$ cat src/rtl/instr_cache_refill_pkg.sv
// Shared types and default geometry for the instruction cache refill path.
package instr_cache_refill_pkg;

  localparam int unsigned ICACHE_LINE_BYTES = 32;
  localparam int unsigned ICACHE_BUS_BYTES  = 8;
  localparam int unsigned ICACHE_SETS       = 64;

  typedef enum logic [2:0] {
    StIdle,
    StReq,
    StFill,
    StWrite,
    StErr
  } icache_refill_state_t;

  typedef logic [ICACHE_LINE_BYTES*8-1:0] icache_line_t;

endpackage

$ cat src/rtl/instr_cache_line_buffer.sv
// Line assembly buffer: stores response beats into consecutive slots, lowest bytes first.
module instr_cache_line_buffer #(
  parameter int unsigned LINE_BYTES = instr_cache_refill_pkg::ICACHE_LINE_BYTES,
  parameter int unsigned BUS_BYTES  = instr_cache_refill_pkg::ICACHE_BUS_BYTES,
  localparam int unsigned BEATS     = LINE_BYTES / BUS_BYTES,
  localparam int unsigned CNT_W     = (BEATS > 1) ? $clog2(BEATS) : 1
) (
  input  logic                    clk,
  input  logic                    rst,
  input  logic                    clear,
  input  logic                    accept,
  input  logic [BUS_BYTES*8-1:0]  beat,
  output logic [LINE_BYTES*8-1:0] line,
  output logic [CNT_W-1:0]        count,
  output logic                    full
);
  import instr_cache_refill_pkg::*;

  localparam int unsigned     BusW     = BUS_BYTES * 8;
  localparam logic [CNT_W-1:0] LastBeat = CNT_W'(BEATS - 1);

  logic [CNT_W-1:0]        count_q;
  logic [LINE_BYTES*8-1:0] line_q;

  // Slot write and beat counter; counter wraps after the last slot.
  always_ff @(posedge clk) begin
    if (rst || clear) begin
      count_q <= '0;
      line_q  <= '0;
    end else if (accept) begin
      line_q[count_q*BusW +: BusW] <= beat;
      count_q <= (count_q == LastBeat) ? '0 : count_q + 1'b1;
    end
  end

  assign line  = line_q;
  assign count = count_q;
  // High while the next accepted beat lands in the final slot.
  assign full  = (count_q == LastBeat);

endmodule

$ cat src/rtl/instr_cache_refill.sv
// Blocking instruction cache refill engine: one miss -> one line read -> one array write.
module instr_cache_refill #(
  parameter int unsigned PADDR_WIDTH  = 32,
  parameter int unsigned ICACHE_ASSOC = 4,
  parameter int unsigned ICACHE_SETS  = instr_cache_refill_pkg::ICACHE_SETS,
  parameter int unsigned LINE_BYTES   = instr_cache_refill_pkg::ICACHE_LINE_BYTES,
  parameter int unsigned BUS_BYTES    = instr_cache_refill_pkg::ICACHE_BUS_BYTES,
  localparam int unsigned OFS_W       = $clog2(LINE_BYTES),
  localparam int unsigned IDX_W       = $clog2(ICACHE_SETS),
  localparam int unsigned TAG_W       = PADDR_WIDTH - IDX_W - OFS_W,
  localparam int unsigned WAY_W       = $clog2(ICACHE_ASSOC)
) (
  input  logic                    i_clk,
  input  logic                    i_rst,
  input  logic                    i_miss_valid,
  input  logic [PADDR_WIDTH-1:0]  i_miss_paddr,
  input  logic [WAY_W-1:0]        i_miss_way,
  output logic                    o_miss_ready,
  output logic                    o_mem_req_valid,
  output logic [PADDR_WIDTH-1:0]  o_mem_req_paddr,
  input  logic                    i_mem_req_ready,
  input  logic                    i_mem_resp_valid,
  input  logic [BUS_BYTES*8-1:0]  i_mem_resp_data,
  input  logic                    i_mem_resp_last,
  input  logic                    i_mem_resp_err,
  output logic                    o_mem_resp_ready,
  output logic                    o_data_wr_en,
  output logic [WAY_W-1:0]        o_data_wr_way,
  output logic [IDX_W-1:0]        o_data_wr_set,
  output logic [LINE_BYTES*8-1:0] o_data_wr_line,
  output logic [TAG_W-1:0]        o_tag_wr_tag,
  output logic                    o_busy,
  output logic                    o_refill_err
);
  import instr_cache_refill_pkg::*;

  localparam int unsigned BEATS = LINE_BYTES / BUS_BYTES;
  localparam int unsigned CNT_W = (BEATS > 1) ? $clog2(BEATS) : 1;
  localparam logic [CNT_W-1:0]       LastBeat = CNT_W'(BEATS - 1);
  localparam logic [PADDR_WIDTH-1:0] OfsMask  = PADDR_WIDTH'((64'd1 << OFS_W) - 64'd1);

  icache_refill_state_t   state_q;
  logic [PADDR_WIDTH-1:0] paddr_q;
  logic [WAY_W-1:0]       way_q;
  logic                   miss_ready_q, req_valid_q, resp_ready_q;
  logic                   wr_en_q, err_q, busy_q;

  logic             buf_clear, beat_accept, buf_full, beat_bad;
  logic [CNT_W-1:0] beat_count;

  assign buf_clear   = (state_q == StReq) && i_mem_req_ready;
  assign beat_accept = i_mem_resp_valid && resp_ready_q;
  // Bus error, last flagged before the final slot, or final slot without last.
  assign beat_bad    = i_mem_resp_err
                     | (i_mem_resp_last & (beat_count != LastBeat))
                     | (buf_full & ~i_mem_resp_last);

  instr_cache_line_buffer #(
    .LINE_BYTES(LINE_BYTES),
    .BUS_BYTES (BUS_BYTES)
  ) u_line_buffer (
    .clk   (i_clk),
    .rst   (i_rst),
    .clear (buf_clear),
    .accept(beat_accept),
    .beat  (i_mem_resp_data),
    .line  (o_data_wr_line),
    .count (beat_count),
    .full  (buf_full)
  );

  // Refill sequencer; handshake and strobe outputs are registered alongside the state.
  always_ff @(posedge i_clk) begin
    if (i_rst) begin
      state_q      <= StIdle;
      paddr_q      <= '0;
      way_q        <= '0;
      miss_ready_q <= 1'b1;
      req_valid_q  <= 1'b0;
      resp_ready_q <= 1'b0;
      wr_en_q      <= 1'b0;
      err_q        <= 1'b0;
      busy_q       <= 1'b0;
    end else begin
      wr_en_q <= 1'b0;
      err_q   <= 1'b0;
      unique case (state_q)
        StIdle: begin
          if (i_miss_valid) begin
            state_q      <= StReq;
            paddr_q      <= i_miss_paddr & ~OfsMask;
            way_q        <= i_miss_way;
            miss_ready_q <= 1'b0;
            busy_q       <= 1'b1;
            req_valid_q  <= 1'b1;
          end
        end
        StReq: begin
          if (i_mem_req_ready) begin
            state_q      <= StFill;
            req_valid_q  <= 1'b0;
            resp_ready_q <= 1'b1;
          end
        end
        StFill: begin
          if (beat_accept) begin
            if (beat_bad) begin
              state_q      <= StErr;
              resp_ready_q <= 1'b0;
              err_q        <= 1'b1;
            end else if (i_mem_resp_last) begin
              state_q      <= StWrite;
              resp_ready_q <= 1'b0;
              wr_en_q      <= 1'b1;
            end
          end
        end
        StWrite, StErr: begin
          state_q      <= StIdle;
          miss_ready_q <= 1'b1;
          busy_q       <= 1'b0;
        end
        default: begin
          state_q      <= StIdle;
          miss_ready_q <= 1'b1;
          req_valid_q  <= 1'b0;
          resp_ready_q <= 1'b0;
          busy_q       <= 1'b0;
        end
      endcase
    end
  end

  assign o_miss_ready     = miss_ready_q;
  assign o_mem_req_valid  = req_valid_q;
  assign o_mem_req_paddr  = paddr_q;
  assign o_mem_resp_ready = resp_ready_q;
  assign o_data_wr_en     = wr_en_q;
  assign o_data_wr_way    = way_q;
  assign o_data_wr_set    = paddr_q[OFS_W +: IDX_W];
  assign o_tag_wr_tag     = paddr_q[PADDR_WIDTH-1 -: TAG_W];
  assign o_busy           = busy_q;
  assign o_refill_err     = err_q;

endmodule

$ cat config.mk
export PLATFORM = asap7
export DESIGN_NAME = instr_cache_refill
export DESIGN_NICKNAME = d
export VERILOG_FILES = /design/src/rtl/instr_cache_refill_pkg.sv /design/src/rtl/instr_cache_line_buffer.sv /design/src/rtl/instr_cache_refill.sv
export SDC_FILE = /design/constraint.sdc
export NUM_CORES = 1
export LEC_CHECK = 0
export BUFFER_PORTS_ARGS = -buffer_cell BUFx2_ASAP7_75t_R
export CAP_MARGIN = 15
export CORE_MARGIN = 0.5
export CORE_UTILIZATION = 50
export CORNER = TC
export CTS_CLUSTER_SIZE = 10
export DETAILED_ROUTE_END_ITERATION = 8
export PLACE_DENSITY = 0.84
export SYNTH_ARGS = -nofsm -noshare
export SYNTH_HDL_FRONTEND = slang
export SYNTH_SLANG_ARGS = --single-unit
$ cat constraint.sdc
# times in ps, capacitances in fF
create_clock -name i_clk -period 320 [get_ports i_clk]
set_input_delay 32 -clock i_clk [delete_from_list [all_inputs] [get_ports i_clk]]
set_output_delay 32 -clock i_clk [all_outputs]
set_load 10 [all_outputs]
==> impl_results.md, run 1 <==
- CP required: about 400 ps
- M3 WL: ~2.0 mm
- Logic pwr share: a little under a quarter
- H-Tree Depth: 2
- Hold buffers post-CTS: approximately 200
- GPL Wtd Cong: 0.603
- Vias in the first global route: between 10000 and 15000
- Reg area: 86.3 µm²
- Non-filler cells, final: around 2100
- Pwr/cell area: around 12000 mW/mm²
- All-Layer GR Usage: roughly an eighth
- Clock slew at reported path FFs: around 16 ps
- Sw power: around 0.00080 W
- Average routed wire per standard cell: between 2 and 2.5 µm
- Critical path, cell by cell: INVx3 -> NAND2x2 -> OR3x2 -> BUFx3 -> OR4x1 -> BUFx2 -> INVx2 -> BUFx2
- FF-to-FF path depth: 8
- Via count: about 14000
- RSZ-0062 raised after global routing: no
- Number of distinct library cells after synthesis: 31
- Rows: 68
- Util after Layout: 65.7%
- Critical Path Max Stage Delay: 60 ps
- Setup Crit Path Kind: flop to flop
- Placed Cells incl. Taps: around 1800
- Hold Vio Cnt, Final: 0
- Clock power frac: ~31%
- P&R area growth vs syn: 28.7%
- Largest net degree at the start of global routing: a little under 80
- Crit end category: flop
- Yosys warning count: 1
- Skew-Pair Late Insertion Delay: 91 ps
- Post-Synthesis Cells: 1344
- Setup violations, final: 0
- Setup_tns: 0 ps
- Max frequency: roughly 3.4 GHz
- Io pins: about 430
- Outcome: finished clean
- Capturing point of the worst reg2reg path: o_data_wr_en
- Core area: around 340 µm²
- Placed Area: 201 µm²
- Slew margin rel.: a little over three fifths
- LEAKAGE: 230 nW
- Final Net Count: about 2000
- Number of buffers inserted by port buffering: roughly 420
- Die Wd: 19.7 µm
- Crit-path most repeated cell: BUFx2
- R2r startpoint: o_mem_resp_ready
- Fillers: about 1400
- Main synth FF type: DFFHQNx1
- Die height: 19.7 µm
- Final Slew Violations: 0
- Detailed Place HPWL: 2.68 mm
- CTS-repair resized insts: 0
- Worst Hold Depth: 4
- Async set or reset register ratio after synthesis: 0%
- Crit path max fanout: 24
- HP Class: input pin to flop
- Fin area: 224 µm²
- Power after layout: approximately 0.0026 W
- Internal Power: around 0.0018 W
- Detailed Route WL: 4.13 mm
- Layout cell share with drive strength beyond 1: between 50% and 60%
- Postcts setup bufs: 0
- Seq/Total Area, Yosys: between 40% and 50%
- Worst hold start: i_miss_paddr[13]
- # diodes: 0
- Initial DRT Pass Iterations: 4
- M4 WL: 588 µm
- Post-route DRC violation count: 0
- #FFs+latches synth: ~300
- Sw frac: a little under a third
- DRT iter0 DRCs: between 300 and 400
- Synth Cell Area: 174 µm²
- Clock skew: approximately 4.6 ps
- Worst-margin pin slew: 118 ps
- First-pass GRT wire length: 6.36 mm
- Final worst path period share: between 90% and 100%
- CTS Buf Count: 36
- Overflow after GRT: 0
- Area of the multi-input gates: 63.2 µm²
- Wl on M2: roughly 1.4 mm
- Vias/cell: between 6 and 7
- CTS root buf: BUFx4
- Clock Sinks: 296
- WHS Endpoint: o_mem_req_paddr[13]
- Max VDD drop: between 4 and 5 mV
- Die ar.: about 390 µm²
- Critical Path AT: 376 ps
- Initial Util: around 50%
- Reg2reg setup slack: 24 ps
- Clock Path Buffers: 3
- CTS tree: done
- Antenna Nets Post-Route: 0
- CP max stage cell: DFFHQNx1
- Critical Path Start Type: flop
- Syn avg cell area: approximately 0.13 µm²
- Max cap viols: 0
- Post-layout min period: approximately 300 ps
- Seq pwr share: 46.6%
-- area by class of cell --
type / count / area share, %
Sequential cell: 296 / 38.5
Multi-Input combinational cell: 619 / 28.2
Timing Repair Buffer: 659 / 22.3
Inverter: 300 / 5.88
Clock buffer: 48 / 3.26
Tap cell: 136 / 1.77
Tie cell: 5 / 0.0976
Clock inverter: 1 / 0.0325
-- critical path: cells and delay by family (launching register included) --
family                 cells  cell delay (ps)
buffers and inverters      5              106
and+or+nand+nor            3              113
DFF                        1               60
-- layer usage --
metal  track usage (%)  up-vias  part of all wire (%)
M7                   0        -                     0
M1                   -     5367                     -
M3                24.5     1216                    47
M5                3.44        2                   5.0
M4                4.22      270                    14
M6                   0        0                     0
M2                28.0     7217                    33
-- power by group through the flow --
stage                     logic, W  registers (W)  clock network, W
after CTS                 0.000581        0.00121          0.000795
after floorplan           0.000447        0.00124                 0
after detailed placement  0.000539        0.00124                 0
after global placement    0.000534        0.00124                 0
final                     0.000592        0.00121          0.000793
after global routing      0.000608        0.00121          0.000830
-- cells in the final DEF, fill, tap and decap left out, types with 3 or more instances in the layout --
cell type	instances
AND2x2	4
AND3x1	5
AO21x1	4
BUFx2	639
BUFx3	10
BUFx4	5
BUFx4f	3
BUFx6f	15
BUFx8	31
DFFHQNx1	296
INVx1	297
NAND2x1	291
OA211x2	287
OA21x2	4
OR3x1	7
TIELOx1	5
-- synth_stat cells, types with 2 or more instances --
master	n	share of area, %
OA21x2	4	0.23
NAND2x1	291	15
AOI21x1	2	0.13
NOR3x1	2	0.18
AO21x1	4	0.20
OA211x2	287	19
DFFHQNx1	296	50
BUFx6f	4	0.34
BUFx3	24	1.2
AND2x2	4	0.20
BUFx2	81	3.4
BUFx12f	4	0.60
NOR2x1	2	0.10
INVx2	2	0.067
INVx1	297	7.5
OR3x1	7	0.35
BUFx4f	15	1.0
AND3x1	5	0.25
-- state kept, by name, indices dropped and copies added, names as in the netlist --
signal	cells
state_q	3
o_mem_req_valid	1
u_line_buffer.count	2
o_mem_resp_ready	1
o_miss_ready	1
u_line_buffer.line	256
o_mem_req_paddr	27
o_busy	1
o_refill_err	1
o_data_wr_way	2
o_data_wr_en	1
-- worst max-delay path by stage --
stage | end | depth (start not counted) | startpoint | slack, ps
after CTS | o_data_wr_en | 8 | o_mem_resp_ready | 25
final | o_data_wr_en | 8 | o_mem_resp_ready | 24
after global placement | u_line_buffer.line[22] | 7 | o_mem_resp_ready | 47
after global routing | o_data_wr_en | 8 | o_mem_resp_ready | 14
after floorplan | u_line_buffer.line[210] | 7 | o_mem_resp_ready | 61
after detailed placement | u_line_buffer.line[35] | 7 | o_mem_resp_ready | 44
-- cell families (layout without fill, tap and decap cells) --
kind of cell / count (synthesis) / after routing / share of synthesized area, %
XOR/XNOR: 1 / 1 / 0.0921
AND/OR/NAND/NOR: 318 / 318 / 16.2
buffers and inverters: 428 / 1008 / 14.1
flip-flops: 296 / 296 / 49.6
AO/OA/AOI/OAI: 300 / 300 / 20.0
other: 1 / 5 / 0.0251
-- per-stage QoR --
step	setup WS, ps	hold slack [ps]
final	24.3	5.66
after global routing	14.0	-0.536
after CTS	25.3	0.381
after detailed placement	44.3	49.3
after global placement	47.2	48.3
after floorplan	60.7	26.7
(Power assumes the default switching activity.)
==> inputs of run 2 (changes only) <==
--- a/config.mk
+++ b/config.mk
@@ -12,7 +12,9 @@
 export CORNER = TC
 export CTS_CLUSTER_SIZE = 10
 export DETAILED_ROUTE_END_ITERATION = 8
-export PLACE_DENSITY = 0.84
+export PLACE_DENSITY = 0.82
 export SYNTH_ARGS = -nofsm -noshare
 export SYNTH_HDL_FRONTEND = slang
+export SYNTH_HIERARCHICAL = 1
+export SYNTH_MINIMUM_KEEP_SIZE = 0
 export SYNTH_SLANG_ARGS = --single-unit
==> impl_results.md, run 2 <==
- Outcome: finished clean
- Seq pwr share: 42.4% (-4.2 points)
- Critical Path Max Stage Delay: 60 ps (about the same)
- Crit end category: flop
- Initial DRT Pass Iterations: 4 (unchanged)
- Sw power: 0.000908 W (+14%)
- Clock Path Buffers: 3 (unchanged)
- HP Class: input pin to flop
- Critical Path Start Type: flop
- Commonest cells after routing, fill and taps aside: BUFx2 (656), INVx1 (295), DFFHQNx1 (295), AO21x2 (200), AND2x2 (193)
- Post-Synthesis Cells: 1608 (+20%)
- Final worst path period share: 98.9% (+6.5 points)
- Worst hold start: i_mem_resp_last
- Syn avg cell area: 0.124 µm² (-4.0%)
- Main synth FF type: DFFHQNx1
- Detailed Place HPWL: 3.28 mm (+22%)
- GPL Wtd Cong: 0.573 (-5.0%)
- Async set or reset register ratio after synthesis: 0% (unchanged)
- Max frequency: 3.16 GHz (-6.5%)
- Setup Crit Path Kind: flop to flop
- LEAKAGE: 272 nW (+18%)
- Clock Sinks: 296 (unchanged)
- # diodes: 0 (unchanged)
- CTS root buf: BUFx4
- M4 WL: 688 µm (+17%)
- Skew-Pair Late Insertion Delay: 97 ps (+6 ps)
- Area share of the largest cell type after synthesis: 43.1% (-6.4 points)
- Layout cell share with drive strength beyond 1: 60.8% (+8.3 points)
- Die ar.: 441 µm² (+14%)
- Max cap viols: 0 (unchanged)
- Fillers: 1842 (+28%)
- Clock skew: 5.94 ps (+1.30 ps)
- Core area: 393 µm² (+15%)
- Initial Util: 50.9% (-0.11 points)
- Io pins: 428 (unchanged)
- Sw frac: 32.4% (+1.7 points)
- Number of distinct library cells after synthesis: 32 (+3.2%)
- Internal Power: 0.00189 W (+5.3%)
- Critical path, cell by cell: INVx2 -> AND3x2 -> NAND2x1 -> INVx2 -> NOR2x2 -> BUFx6f -> BUFx12f -> OA211x2 -> AO21x2
- Most common cell after layout, fill and taps aside: BUFx2
- Setup_tns: 0 ps (unchanged)
- Average routed wire per standard cell: 2.30 µm (+15%)
- Post-route DRC violation count: 0 (unchanged)
- CP required: 410 ps (+10 ps)
- Max reg flops: 256 (unchanged)
- DRT iter0 DRCs: 435 (+12%)
- Detailed Route WL: 5.31 mm (+28%)
- Worst-margin pin slew: 259 ps (+141 ps)
- CP delay by family, top: compound AO/OA/AOI/OAI gates
- Number of buffers inserted by port buffering: 417 (unchanged)
- Vias in the first global route: 15700 (+20%)
- First-pass GRT wire length: 7.97 mm (+25%)
- Overflow after GRT: 0 (unchanged)
- Post-layout min period: 316 ps (+20.7 ps)
- Logic pwr share: 27.1% (+4.3 points)
- #FFs+latches synth: 296 (unchanged)
- Synth Cell Area: 200 µm² (+15%)
- Worst Path Buf+Inv: 4 (-1)
- RSZ-0062 raised after global routing: no
- Reg area: 86.3 µm² (about the same)
- Slew margin rel.: 19.0% (-44 points)
- Crit-path most repeated cell: INVx2
- Antenna Nets Post-Route: 0 (unchanged)
- Largest cells by area after synthesis: DFFHQNx1 (43%), AO21x2 (10%), OA211x2 (9.2%)
- Seq/Total Area, Yosys: 43.1% (-6.4 points)
- Most common cell in the synthesized netlist: INVx1
- P&R area growth vs syn: 23.9%
- CP max stage cell: OA211x2
- All-Layer GR Usage: 13.9% (+1.6 points)
- Clock power frac: 30.5% (about the same)
- CTS Buf Count: 37 (+2.8%)
- Crit path max fanout: 81 (+240%)
- CTS tree: done
- Die height: 21.0 µm (+6.8%)
- Hold Vio Cnt, Final: 0 (unchanged)
- Wl on M2: 1.76 mm (+27%)
- Vias/cell: 7.45 (+9.3%)
- R2r startpoint: state_q[0]
- Hold_ws: 7.71 ps (+2.05 ps)
- Clock slew at reported path FFs: 15 ps (about the same)
- H-Tree Depth: 2 (unchanged)
- Area of the multi-input gates: 83.3 µm² (+32%)
- Final Slew Violations: 0 (unchanged)
- Largest net degree at the start of global routing: 93 (+18%)
- M3 WL: 2.59 mm (+32%)
- Worst Setup SP: state_q[0]
- Post-synth top cells: INVx1 (297), DFFHQNx1 (296), AO21x2 (200)
- Setup violations, final: 0 (unchanged)
- Yosys warning count: 33 (+32)
- Pwr/cell area: 11300 mW/mm² (-2.4%)
- Critical Path AT: 407 ps (+31 ps)
- Max VDD drop: 3.73 mV (-9.3%)
- Die Wd: 21.0 µm (+6.8%)
- Rows: 73 (+7.4%)
- Top cell type by total area after synthesis: DFFHQNx1
- Util after Layout: 63.1% (-2.6 points)
- Final Net Count: 2246 (+11%)
- Via count: 17200 (+22%)
- DR top layer: M6
==> run 2: kinds of logic (layout without fill, tap and decap cells) <==
kind of cell,after synthesis,count (layout),share of synthesized area (%)
buffers and inverters,497,1044,15.2
other,1,5,0.0219
AOI/OAI and AO/OA,459,459,24.1
DFF,296,296,43.1
and+or+nand+nor,355,355,17.6
==> run 2: repair_timing <==
| action | in CTS | in global routing |
|---|---|---|
| endpoints found under the hold margin | 293 | 0 |
| gates resized for setup | 0 | 5 |
| setup endpoints to repair | 0 | 49 |
| setup buffers | 0 | 1 |
| hold buffers | 227 | 0 |
==> run 2: final timing paths <==
kind / to / slack (ps) / depth (start not counted)
hold / removal: state_q[2] / 8 / 5
hold reg to reg: u_line_buffer/line[235] / 68 / 2
setup reg to reg: u_line_buffer/line[24] / 4 / 9
setup / recovery: u_line_buffer/line[24] / 4 / 9
==> run 2: power by group through the flow <==
stage | Combinational [W] | Clock (W) | Sequential (W)
after floorplan | 0.000610 | 0 | 0.00122
after global placement | 0.000673 | 0 | 0.00122
after detailed placement | 0.000679 | 0 | 0.00122
after CTS | 0.000743 | 0.000853 | 0.00119
after global routing | 0.000779 | 0.000888 | 0.00119
final | 0.000761 | 0.000855 | 0.00119
==> run 2: stage by stage <==
stage / area, µm² / total power [W] / cells / setup slack (ps)
2_1_floorplan: 200 / 0.00183 / 1612 / 21.0
3_3_place_gp: 223 / 0.00190 / 2020 / 17.3
3_5_place_dp: 223 / 0.00190 / 2020 / 12.8
4_1_cts: 248 / 0.00278 / 2304 / 7.09
5_1_grt: 248 / 0.00285 / 2305 / 4.77
6_report: 248 / 0.00280 / 2305 / 3.64
==> run 2: layer usage <==
metal / up-vias / GRT usage [%]
M2: 8917 / 30.0
M1: 6433 / -
M7: - / 0
M4: 325 / 4.91
M5: 2 / 3.97
M6: 0 / 0
M3: 1493 / 29.0
==> run 2: worst reg2reg max path, stage delays in order, from the launching register on <==
cell and delay [ps]:
DFFHQNx1 58, INVx2 13, AND3x2 32, NAND2x1 17, INVx2 14, NOR2x2 13, BUFx6f 24, BUFx12f 29
OA211x2 83, AO21x2 26
==> run 2: layout make-up <==
class                           count  share of cell area, %
Clock inverter                      1                 0.0294
Inverter                          301                   5.37
Clock buffer                       56                   3.26
Sequential cell                   296                   34.8
Tap cell                          146                   1.72
Multi-Input combinational cell    814                   33.6
Timing Repair Buffer              686                   21.1
Tie cell                            5                 0.0882
==> inputs of run 3 (changes only) <==
--- a/config.mk
+++ b/config.mk
@@ -5,6 +5,7 @@
 export SDC_FILE = /design/constraint.sdc
 export NUM_CORES = 1
 export LEC_CHECK = 0
+export ABC_AREA = 1
 export BUFFER_PORTS_ARGS = -buffer_cell BUFx2_ASAP7_75t_R
 export CAP_MARGIN = 15
 export CORE_MARGIN = 0.5
@@ -12,7 +13,7 @@
 export CORNER = TC
 export CTS_CLUSTER_SIZE = 10
 export DETAILED_ROUTE_END_ITERATION = 8
-export PLACE_DENSITY = 0.82
+export PLACE_DENSITY = 0.81
 export SYNTH_ARGS = -nofsm -noshare
 export SYNTH_HDL_FRONTEND = slang
 export SYNTH_HIERARCHICAL = 1
==> impl_results.md, run 3 <==
- Rows: 78 (+6.8%)
- Most common cell in the synthesized netlist: INVx1
- Largest cells by area after synthesis: DFFHQNx1 (38%), OAI21x1 (14%), NOR2x1 (7.7%)
- Hold Vio Cnt, Final: 0 (unchanged)
- Average routed wire per standard cell: 2.17 µm (-5.9%)
- Worst-margin pin slew: 194 ps (-65.0 ps)
- Max VDD drop: 5.29 mV (+42%)
- LEAKAGE: 274 nW (+0.79%)
- Setup Crit Path Kind: flop to flop
- Via count: 18400 (+6.9%)
- Fin area: 284 µm² (+14%)
- Fillers: 1883 (+2.2%)
- DRT iter0 DRCs: 250 (-43%)
- Die ar.: 496 µm² (+12%)
- P&R area growth vs syn: 25.4%
- Max frequency: 3.09 GHz (-2.4%)
- Yosys warning count: 33 (unchanged)
- Antenna Nets Post-Route: 0 (unchanged)
- CP required: 408 ps (-2 ps)
- CTS root buf: BUFx4
- Number of buffers inserted by port buffering: 417 (unchanged)
- #FFs+latches synth: 296 (unchanged)
- Fin worst setup slack: -4.08 ps (-7.72 ps)
- Post-layout min period: 324 ps (+7.72 ps)
- Critical path, cell by cell: INVx2 -> AND2x2 -> BUFx3 -> BUFx10 -> AND4x1 -> NOR2x1
- Number of distinct library cells after synthesis: 27 (-16%)
- RSZ-0062 raised after global routing: no
- CTS-repair resized insts: 0 (unchanged)
- Commonest cells after routing, fill and taps aside: BUFx2 (768), INVx1 (363), DFFHQNx1 (294), OAI21x1 (262), NOR2x1 (200)
- Vias in the first global route: 17600 (+12%)
- Overflow after GRT: 0 (unchanged)
- Crit end category: flop
- Io pins: 428 (unchanged)
- Placed Cells incl. Taps: 2306 (+14%)
- Critical Path Max Stage Delay: 53 ps (-7 ps)
- CTS Buf Count: 37 (unchanged)
- Initial Util: 50.6% (-0.30 points)
- Crit path max fanout: 66 (-19%)
- Initial DRT Pass Iterations: 4 (unchanged)
- Area share of the largest cell type after synthesis: 38.1% (-5.0 points)
- Core area: 447 µm² (+14%)
- Most common cell after layout, fill and taps aside: BUFx2
- Final Slew Violations: 0 (unchanged)
- Reg2reg setup slack: -4 ps (-8 ps)
- Outcome: complete, but fails checks
- Seq/Total Area, Yosys: 38.1% (-5.0 points)
- Failing checks: negative setup slack
- Detailed Place HPWL: 3.56 mm (+8.6%)
- Syn avg cell area: 0.122 µm² (-2.1%)
- HP Class: input pin to flop
- CP max stage cell: DFFHQNx1
- Critical Path AT: 412 ps (+6 ps)
- # diodes: 0 (unchanged)
- Post-Synthesis Cells: 1859 (+16%)
- Main synth FF type: DFFHQNx1
- Clock Path Buffers: 3 (unchanged)
- First-pass GRT wire length: 8.84 mm (+11%)
- Setup violations, final: 14 (+14)
- Layout cell share with drive strength beyond 1: 39.9% (-21 points)
- Post-synth top cells: INVx1 (364), DFFHQNx1 (296), OAI21x1 (262)
- Max cap viols: 0 (unchanged)
- All-Layer GR Usage: 13.4% (-0.51 points)
- Area of the multi-input gates: 106 µm² (+28%)
- Clock skew: 8.22 ps (+2.28 ps)
- Slew margin rel.: 39.3% (+20 points)
- Final Net Count: 2631 (+17%)
- Vias/cell: 6.79 (-8.8%)
- Final worst path period share: 101% (+2.4 points)
- Max reg flops: 256 (unchanged)
- Detailed Route WL: 5.86 mm (+10%)
- Reg area: 86.4 µm² (about the same)
- Top cell type by total area after synthesis: DFFHQNx1
- CTS tree: done
- H-Tree Depth: 2 (unchanged)
- Async set or reset register ratio after synthesis: 0% (unchanged)
- Post-route DRC violation count: 0 (unchanged)
- Largest net degree at the start of global routing: 68 (-27%)
- Placed Area: 251 µm² (+13%)
- Die Wd: 22.3 µm (+6.1%)
- GPL Wtd Cong: 0.580 (+1.3%)
- Synth Cell Area: 226 µm² (+13%)
- Clock slew at reported path FFs: 17 ps (+2 ps)
- Non-filler cells, final: 2703 (+17%)
- Die height: 22.3 µm (+6.1%)
- Pwr/cell area: 11600 mW/mm² (+2.7%)
- Clock Sinks: 296 (unchanged)
- Skew-Pair Late Insertion Delay: 99 ps (about the same)
- Critical Path Start Type: flop
## run 3: routing by layer
metal  track usage, %  routed length (µm)  vias to the layer above
M1                  -                   -                     7098
M2               29.4                1970                     9488
M3               27.9                2950                     1452
M4               5.06                 704                      312
M5               2.87                 222                        4
M6                  0                   0                        2
M7                  0                   3                        -
## run 3: metrics by stage
step | util (%) | hold slack [ps] | setup TNS [ps] | setup slack, ps | power [W]
CTS | 62.9 | 0.0243 | 0 | 15.8 | 0.00326
finish | 63.5 | 6.13 | -36.5 | -4.08 | 0.00330
global placement | 56.2 | 58.5 | 0 | 35.2 | 0.00233
detailed placement | 56.2 | 58.8 | 0 | 30.3 | 0.00234
global route | 63.5 | -0.929 | 0 | 0.989 | 0.00337
floorplan | - | 38.5 | 0 | 26.5 | 0.00221
## run 3: critical path: cells and delay by family (launching register included)
family	cells	cell delay (ps)
and+or+nand+nor	3	108
DFF	1	53
buffers and inverters	3	92
## run 3: what timing repair did
item | in CTS | in global routing
hold buffers | 298 | 36
hold endpoints to repair | 292 | 50
setup buffers | 0 | 3
endpoints found under the setup margin | 0 | 12
## run 3: cell families (layout without fill, tap and decap cells)
logic type	count (synthesis)	in the layout	synth area share, %
and+or+nand+nor	614	614	27.1
buffers and inverters	554	1238	14.8
AOI/OAI and AO/OA	393	393	19.8
DFF	296	296	38.1
other	1	5	0.0193
xor gates and xnor gates	1	1	0.0709
## run 3: final cells by class
cell class / instances / area share, %
clock buffer: 59 / 2.87
clock inverter: 1 / 0.0257
inverter: 370 / 5.75
multi-input combinational: 1008 / 37.5
sequential: 296 / 30.4
tap: 156 / 1.60
tie: 5 / 0.0771
timing repair buffer: 808 / 21.8
## run 3: worst paths after layout
check | startpoint | endpoint | depth (start not counted)
max | o_mem_resp_ready | u_line_buffer/line[151] | 6
min | i_mem_resp_data[21] | u_line_buffer/line[85] | 5
max reg2reg | o_mem_resp_ready | u_line_buffer/line[151] | 6
min reg2reg | u_line_buffer/line[248] | u_line_buffer/line[248] | 3
## run 3: report_power, final
part | leakage [nW] | internal, W | switching, W
clock network | 10.5 | 0.000463 | 0.000392
logic | 198 | 0.000378 | 0.000810
registers | 65.2 | 0.00122 | 0.0000337
